File: src/rtl/JZJCoreFTypes.sv
// Shared core types: instruction address select and
// the instruction sequencer state encoding.
package JZJCoreFTypes;

    typedef enum logic {
        NEXT_PC    = 1'b0,
        CURRENT_PC = 1'b1
    } InstructionAddressSource_t;

    typedef enum logic [1:0] {
        INITIAL_FETCH = 2'd0,
        EXECUTE       = 2'd1,
        MEM_WAIT      = 2'd2,
        HALTED        = 2'd3
    } SequencerState_t;

endpackage

File: src/rtl/retire_counter.sv
// Free-running retired-instruction counter.
// Wraps modulo 2^32; cleared by asynchronous reset.
module retire_counter (
    input  logic        clock,
    input  logic        reset,
    input  logic        increment,
    output logic [31:0] instret
);

    // count one retirement per enabled edge
    always_ff @(posedge clock or posedge reset) begin
        if (reset)
            instret <= 32'd0;
        else if (increment)
            instret <= instret + 32'd1;
    end

endmodule

File: src/rtl/core_sequencer.sv
// Instruction sequencer: steers the fetch address mux, gates
// PC/rd writes, stretches loads/stores and handles halt/resume.
module core_sequencer
    import JZJCoreFTypes::*;
#(
    parameter int unsigned MEM_LATENCY = 1
) (
    input  logic                      clock,
    input  logic                      reset,
    input  logic                      mem_access_request,
    input  logic                      halt_request,
    input  logic                      resume,
    output InstructionAddressSource_t instruction_address_source,
    output logic                      pc_write_enable,
    output logic                      rd_write_enable,
    output logic                      data_port_enable,
    output logic                      halted,
    output logic [31:0]               instret
);

    localparam logic [3:0] LoadCount = 4'(MEM_LATENCY - 1);

    SequencerState_t state;
    logic [3:0]      waitCount;
    logic            retire;

    // state and memory wait countdown
    always_ff @(posedge clock or posedge reset) begin
        if (reset) begin
            state     <= INITIAL_FETCH;
            waitCount <= 4'd0;
        end else begin
            case (state)
                INITIAL_FETCH: state <= EXECUTE;
                EXECUTE: begin
                    if (halt_request)
                        state <= HALTED;
                    else if (mem_access_request) begin
                        waitCount <= LoadCount;
                        state     <= MEM_WAIT;
                    end
                end
                MEM_WAIT: begin
                    if (waitCount != 4'd0)
                        waitCount <= waitCount - 4'd1;
                    else
                        state <= EXECUTE;
                end
                HALTED: begin
                    if (resume)
                        state <= EXECUTE;
                end
                default: state <= INITIAL_FETCH;
            endcase
        end
    end

    // Mealy output decode from state and live inputs
    always_comb begin
        instruction_address_source = CURRENT_PC;
        pc_write_enable            = 1'b0;
        rd_write_enable            = 1'b0;
        data_port_enable           = 1'b0;
        halted                     = 1'b0;
        retire                     = 1'b0;
        case (state)
            EXECUTE: begin
                if (halt_request) begin
                    instruction_address_source = CURRENT_PC;
                end else if (mem_access_request) begin
                    data_port_enable = 1'b1;
                end else begin
                    instruction_address_source = NEXT_PC;
                    pc_write_enable            = 1'b1;
                    rd_write_enable            = 1'b1;
                    retire                     = 1'b1;
                end
            end
            MEM_WAIT: begin
                data_port_enable = 1'b1;
                if (waitCount == 4'd0) begin
                    instruction_address_source = NEXT_PC;
                    pc_write_enable            = 1'b1;
                    rd_write_enable            = 1'b1;
                    retire                     = 1'b1;
                end
            end
            HALTED: begin
                halted = 1'b1;
                if (resume) begin
                    // step past the halting instruction, no rd commit
                    instruction_address_source = NEXT_PC;
                    pc_write_enable            = 1'b1;
                    retire                     = 1'b1;
                end
            end
            default: begin
                instruction_address_source = CURRENT_PC;
            end
        endcase
    end

    retire_counter retireCounter (
        .clock     (clock),
        .reset     (reset),
        .increment (retire),
        .instret   (instret)
    );

endmodule

File: config.mk
export PLATFORM = ihp-sg13g2
export DESIGN_NAME = core_sequencer
export DESIGN_NICKNAME = d
export VERILOG_FILES = /design/src/rtl/JZJCoreFTypes.sv /design/src/rtl/retire_counter.sv /design/src/rtl/core_sequencer.sv
export SDC_FILE = /design/constraint.sdc
export NUM_CORES = 1
export LEC_CHECK = 0
export BUFFER_PORTS_ARGS = -buffer_cell sg13g2_buf_1
export CAP_MARGIN = 20
export CORE_ASPECT_RATIO = 1.25
export CORE_MARGIN = 24
export CORE_UTILIZATION = 45
export DETAILED_ROUTE_END_ITERATION = 10
export PLACE_DENSITY = 0.69
export SLEW_MARGIN = 5
export SYNTH_ARGS = -nofsm -noshare
export SYNTH_HDL_FRONTEND = slang
export SYNTH_SLANG_ARGS = --single-unit
File: constraint.sdc
create_clock -name clock -period 1.35 [get_ports clock]
set_input_delay 0.0675 -clock clock [delete_from_list [all_inputs] [get_ports clock]]
set_output_delay 0.0675 -clock clock [all_outputs]
set_load 0.005 [all_outputs]
# Word level (Yosys, flattened, before mapping)
# Index checks and enable logic that the tools add are counted.
# word_totals
latch_bits,0
mem_count,0
ram_bits,0
input_bits,5
register_bits,38
romBits,0
# classes
eq_ne,9
magnitude_cmp,0
n_bitwise,0
shift,0
mul,0
add_sub_neg,2
n_reduce_logical,6
n_mux,23
div_mod_pow,0
# op_table
operator,n
$add A32 B1 Y32 const B,1
$mux W4,3
$mux W1,10
$ne A2 B2 Y1 const B,5
$mux W2,4
$pmux W2 S4,1
$pmux W4 S2,1
$pmux W1 S3,2
$eq A2 B2 Y1 const B,2
$logic_not A4 Y1,1
$pmux W1 S2,2
$reduce_and A4 Y1,1
$reduce_bool A4 Y1,1
$sub A4 B1 Y4 const B,1
$ne A3 B3 Y1 const B,1
$reduce_and A3 Y1,1
$eq A2 B1 Y1 const B,1
$logic_not A2 Y1,1
$reduce_bool A2 Y1,1

# Logic depth before layout (Yosys ltp)
# Gate-level depths: netlist of run 1.
# logic_depth
depth_word,3
ltp_mapped,6

# Modules after synthesis
# A second synthesis of run 1 with hierarchy kept.
# hier_totals
cells_unflattened,168
area_unflattened_um2,3260.4
# by_module_without_submodules
module,instances,cells_per_inst,seq_area_each_um2,area_each_um2
retire_counter,1,121,1567.6,2563.7
core_sequencer,1,47,293.9,696.7

# Least setup slack after synthesis of run 1
# Ideal clock, no wire load.
# synth_timing
path_type,reg2reg
startpoint,register state[0]
endpoint,register retireCounter.instret[16]
setup_time_ns,0.123
arrival_ns,1.006
stages_incl_launch_ff,7
setup_slack_ns,0.221
required_ns,1.227
cell_sequence,dfrbpq_1 nor2b_2 a22oi_1 nor3_2 buf_8 nand3_1 xnor2_1
# synth_via
elab_chain_len,2
word_cells_on_any_way,4
# synth_rtl
item,line_no,source
start: declaration,core_sequencer.sv:23,SequencerState_t state;
start signal: assignment,core_sequencer.sv:30,state <= INITIAL_FETCH;
start signal: assignment,core_sequencer.sv:34,INITIAL_FETCH: state <= EXECUTE;
start signal: assignment,core_sequencer.sv:37,state <= HALTED;
$eq A2 B2 Y1 or $eq A2 B1 Y1 (tied branches),core_sequencer.sv:66,case (state)
$pmux W1 S3 *,core_sequencer.sv:66,
end signal: assignment,retire_counter.sv:15,instret <= instret + 32'd1;
end: declaration,retire_counter.sv:7,output logic [31:0] instret
# Every way passes the cells marked *; elsewhere a longest branch is shown, timed or not.
# A chain may end at the register's enable or synchronous reset.

# Worst setup path after layout of run 1
# layout_timing
startpoint,register retireCounter.instret[4]
endpoint,register retireCounter.instret[24]
# layout_via
elab_chain_len,1
# layout_rtl
item,line_no
$add A32 B1 Y32,retire_counter.sv:15
# Every way passes these cells.

==> impl_metrics.ini, run 1 <==
[run_status]
status = finished, final reports clean

[global_route]
grt_util_all_layers_pct = 5.127
grt_first_pass_wirelength_um = 9784
grt_max_degree = 9
grt_pass1_vias = 1478
grt_overflow_total = 0
antenna_found_initial = 0

[floorplanning]
die_area_sq_mm = 0.01778
initial_core_util_pct = 47.44
rows = 24
well_tap_count = 0
die_h_um = 143.2
fp.coreArea_sq_mm = 0.006880
dieWidth_um = 124.2
io-pin-count = 42

[sta]
hold_violations = 0
period_minus_slack_ns = 1.254
maxSlewViolCount = 0
fin_tns_setup_ns = 0
min_period_over_period_pct = 92.85
relSlewSlack_pct = 90.02
skew_ns = 0.003717
drv_fanout = 0
finalSetupViolations = 0
max_freq_ghz = 0.7977
max_slew.worst_pin.slew_ns = 0.2503

[finish]
antenna_cells = 0
n_fill_cell = 374
synthToLayoutAreaGrowth_pct = 20.51
nNetsFinal = 244
fin_util_pct = 57.17
drive_gt1_share_pct = 10.88

[yosys]
synth_area_leaders = dfrbpq_1, xnor2_1, nand3_1
synth_commonest_cells = dfrbpq_1, xnor2_1, nand3_1
synth_seq_area_share_pct = 57.03
syn_inst = 162
syn_area_per_cell_sq_um = 20.15
syn-num-nets = 167
yosysMostFrequentCell = dfrbpq_1
ys.flop_type = dfrbpq_1
ys_ff_latch = 38
syn_area_sq_mm = 0.003264
ys_warn_count = 1
synth_top_cell_by_area = dfrbpq_1
synth_top_area_share_pct = 57.03
ys_types = 26

[pwr]
power_density_mw_per_mm2 = 736.8
clock_power_share_pct = 17.2
combinationalPowerShare_pct = 18.4
seq_power_share_pct = 64.4
sw_frac_of_total_pct = 21.70
ir_drop_mv = 3.757
p_sw_mw = 0.6289
p_leak_nw = 202.7
p_int_mw = 2.269

[worst_setup_path]
critical_path_required_ns = 1.46
worstPathMaxFanout = 5
startpoint_type = flip-flop
crit_path_end = retireCounter.instret[24]
crit_path_end_kind = flip-flop
r2r_end = retireCounter.instret[24]
ff2ff_setup_slack_ns = 0.1
r2r_cells = 7
crit_type = reg2reg
crit_path_start = retireCounter.instret[4]
r2r-start = retireCounter.instret[4]
crit_arrival_ns = 1.37

[drt]
drc = 0
wl_metal4_um = 75
drt-wirelength-per-cell_um = 26.25
avgViaCountPerCell = 6.000
first_pass_iters = 4
metal3WireLength_um = 2683
wl_metal2_um = 3514
drt_wl_total_um = 6273
ant_nets = 0
drt-initial-drc-count = 77
vias = 1434

[worst_hold_path]
hold_path.class = in2reg

[clock_tree]
htree_levels = 3
clk_latency_ns = 0.23
cts_sinks = 38
cts_tree = built
clk_pin_slew_ns = 0.04
cts-root-buf = buf_4
cts_buffer_depth = 2
numCtsBuffers = 9

[run]
drv_cap = 0

[placement]
place.detailed.hpwl_um = 4870
io_buffers = 41
place.gp.congestion = 0.5466
-- through the flow --
stage	hold WS (ns)	power [mW]	setup slack, ns	std cells	area (sq um)
after CTS	0.08968	2.860	0.02448	229	3798
after global routing	0.09020	3.055	-0.0002821	239	3934
after global placement	0.2766	2.327	0.1190	218	3656
after detailed placement	0.2805	2.362	0.03682	218	3656
final	0.09545	2.898	0.09647	239	3934
after floorplan	0.1887	2.134	0.2210	162	3264
-- layout by cell type, fill, tap and decap left out --
cell type / n
a21oi_1: 4
nor2b_1: 2
nand2_1: 11
and3_1: 7
or3_1: 1
nor4_2: 3
dfrbpq_1: 34
a22oi_1: 1
nand3_1: 15
buf_4: 10
buf_1: 63
nor2b_2: 1
inv_1: 6
dfrbpq_2: 4
and4_1: 3
xor2_1: 7
nand2b_2: 1
o21ai_1: 2
a21o_1: 2
nor3_1: 2
nand2b_1: 1
and2_1: 10
xnor2_1: 25
nand3b_1: 2
nor2_2: 2
buf_2: 1
buf_8: 3
nand4_1: 9
nor3_2: 1
nor2_1: 6
-- cells by family (layout without fill, tap and decap cells) --
logic type	count (synthesis)	in the layout	share of synthesized area (%)
AO/OA/AOI/OAI	9	9	2.778
AND/OR/NAND/NOR	77	77	23.85
buffers and inverters	6	83	2.112
flip-flops	38	38	57.03
XOR/XNOR	32	32	14.23
-- routing by layer --
| layer | vias to the layer above | share of wire, % | GRT usage [%] |
|---|---|---|---|
| Metal2 | 670 | 56 | 13.55 |
| Metal1 | 746 | - | - |
| Metal5 | - | 0 | 0 |
| Metal4 | 0 | 1.2 | 0 |
| Metal3 | 18 | 43 | 7.750 |
-- flip-flops by register name (all words and copies together), names as in the netlist --
| name | flops |
|---|---|
| waitCount | 4 |
| retireCounter.instret | 32 |
| state | 2 |
-- power groups by stage --
stage	clock network, mW	logic (mW)	registers, mW
after floorplan	0	0.281	1.85
after global routing	0.570	0.600	1.89
after CTS	0.514	0.487	1.86
final	0.499	0.532	1.87
after detailed placement	0	0.484	1.88
after global placement	0	0.468	1.86
-- critical path, cell delays in order, from the launching register on --
cell and delay (ns):
dfrbpq_1 0.23, nand3_1 0.14, buf_1 0.12, nor4_2 0.15, buf_4 0.15, buf_2 0.10
nand4_1 0.14, xnor2_1 0.11
-- worst min-delay path by stage --
stage               slack, ns                         to  depth (start not counted)                      start
detailed placement       0.28   retireCounter.instret[8]                          1   retireCounter.instret[8]
finish                    0.1                   state[0]                          2         mem_access_request
floorplan                0.19                   state[0]                          1         mem_access_request
global route             0.09                   state[0]                          2         mem_access_request
global placement         0.28  retireCounter.instret[31]                          1  retireCounter.instret[31]
CTS                      0.09                   state[0]                          2         mem_access_request
-- layout make-up --
cell class                      instances  area, sq um  area share, %
Timing Repair Buffer                   68        551.6          14.02
Clock buffer                            9        130.6          3.321
Sequential cell                        38         1869          47.51
Multi-Input combinational cell        118         1350          34.32
Inverter                                4        21.77         0.5535
Clock inverter                          2        10.89         0.2768
-- what timing repair did --
item                                    CTS  global route
resized for setup                         0            10
setup buffers                             0            10
endpoints found under the setup margin    0            12
hold buffers                              0             0
(Power assumes the default switching activity.)
==> run 2, diff against run 1 <==
GPL_TIMING_DRIVEN = 0   (was default)
==> impl_metrics.ini, run 2 (synthesis gave the netlist of run 1 again) <==
[run_status]
status = finished, final reports clean

[sta]
finalSetupViolations = 0
min_period_over_period_pct = 92.93
hold_violations = 0
fin_tns_setup_ns = 0
hold_slack_ns = 0.1097
max_freq_ghz = 0.7971
skew_ns = 0.005828
rsz0062_at_grt = false
maxSlewViolCount = 0
max_slew.worst_pin.slew_ns = 0.2288
drv_fanout = 0
period_minus_slack_ns = 1.255
relSlewSlack_pct = 90.87

[pwr]
power_density_mw_per_mm2 = 735.4
p_leak_nw = 201.8
ir_drop_mv = 4.750
finalPower_mw = 2.886

[drt]
vias = 1405
ant_nets = 0
drc = 0
avgViaCountPerCell = 5.953
drt-wirelength-per-cell_um = 26.56
first_pass_iters = 4
drt_wl_total_um = 6268
drt-initial-drc-count = 69

[worst_setup_path]
crit_type = reg2reg
startpoint_type = flip-flop
r2r_end = retireCounter.instret[13]
ff2ff_setup_slack_ns = 0.1
crit_arrival_ns = 1.36
r2r_cells = 6
worstPathMaxFanout = 5
crit_path_end_kind = flip-flop
r2r-start = retireCounter.instret[4]
critical_path_required_ns = 1.46

[floorplanning]
io-pin-count = 42
rows = 24
fp.coreArea_sq_mm = 0.006880
die_h_um = 143.2
dieWidth_um = 124.2
die_area_sq_mm = 0.01778
well_tap_count = 0
initial_core_util_pct = 47.44

[finish]
drive_gt1_share_pct = 12.71
synthToLayoutAreaGrowth_pct = 20.23
layout_common_cells = buf_1, dfrbpq_1, xnor2_1
reg_top3 = retireCounter.instret x32, waitCount x4, state x2
antenna_cells = 0
largest_register = retireCounter.instret
nNetsFinal = 241
final-instance-count-excl-fill = 236
largest_reg_flops = 32
mostFrequentLayoutCell = buf_1

[global_route]
metal3_usage_pct = 7.334
grt_first_pass_wirelength_um = 9604
grt_util_all_layers_pct = 5.041
use_metal4_pct = 0
grt_use_metal2_pct = 13.71
grt-busiest-layer = Metal2
grt_max_degree = 9
grt_pass1_vias = 1469
grt_overflow_total = 0
antenna_found_initial = 0

[placement]
dpl.cell_count = 213
place.detailed.hpwl_um = 4858
io_buffers = 41
place.gp.congestion = 0.5671

[clock_tree]
cts_sinks = 38
ctsHoldBuffers = 0
numCtsBuffers = 9
cts_tree = built
clk_latency_ns = 0.23
cts_buffer_depth = 2
htree_levels = 3
clk_pin_slew_ns = 0.04
cts-root-buf = buf_4

[worst_hold_path]
hold_end = state[0]
holdPathStages = 2
worstHoldStart = mem_access_request
hold_path.class = in2reg

[run]
drv_cap = 0
==> run 2: cell types whose count changed in the layout (fill, tap and decap cells not counted), sizes merged <==
cell	before	now
buf	77	74
==> run 2: stage by stage <==
step | instance area (sq um) | util (%) | setup WS (ns)
floorplan | 3264 | - | 0.2210
global placement | 3562 | 51.77 | 0.01159
detailed placement | 3634 | 52.82 | -0.2418
CTS | 3828 | 55.64 | 0.004641
global route | 3925 | 57.04 | 0.0007298
finish | 3925 | 57.04 | 0.09539
==> run 2: critical path, cell delays in order, from the launching register on <==
cell      delay [ns]
dfrbpq_1        0.22
nand3_1         0.17
or3_1           0.18
nor4_2          0.22
buf_1           0.14
nand3_1         0.10
xnor2_1         0.10
==> run 2: worst max-delay path by stage <==
stage | cells after the start | endpoint | slack [ns] | from
after CTS | 6 | retireCounter.instret[22] | 0.005 | waitCount[3]
after global placement | 6 | retireCounter.instret[17] | 0.01 | state[0]
after detailed placement | 8 | retireCounter.instret[16] | -0.24 | waitCount[1]
after floorplan | 6 | retireCounter.instret[16] | 0.22 | state[0]
after global routing | 8 | retireCounter.instret[16] | 0.0007 | state[0]
final | 6 | retireCounter.instret[13] | 0.1 | retireCounter.instret[4]
==> run 2: area by class of cell <==
type                    count  area, sq um
plain buffers               2        47.17
clock buffers               9        130.6
clock inverters             2        10.89
fillers                   381         2956
inverters                   4        21.77
multi-input cells         118         1350
flip-flops and latches     38         1871
repair buffers             63        493.5
==> run 2: per-layer routing <==
metal   part of all wire, %  routed length, um
Metal5                    0                  0
Metal4                 0.62                 39
Metal3                   43               2664
Metal2                   57               3565
==> run 2: report_power, final <==
part           internal, mW  switching, mW
clock                 0.248          0.253
sequential             1.75          0.116
combinational         0.256          0.266
total                  2.25          0.635
==> run 2: what timing repair did <==
item	4_1_cts	5_1_grt
endpoints found under the setup margin	14	21
gates resized for setup	6	11
pin swaps	3	7
setup buffers	3	9
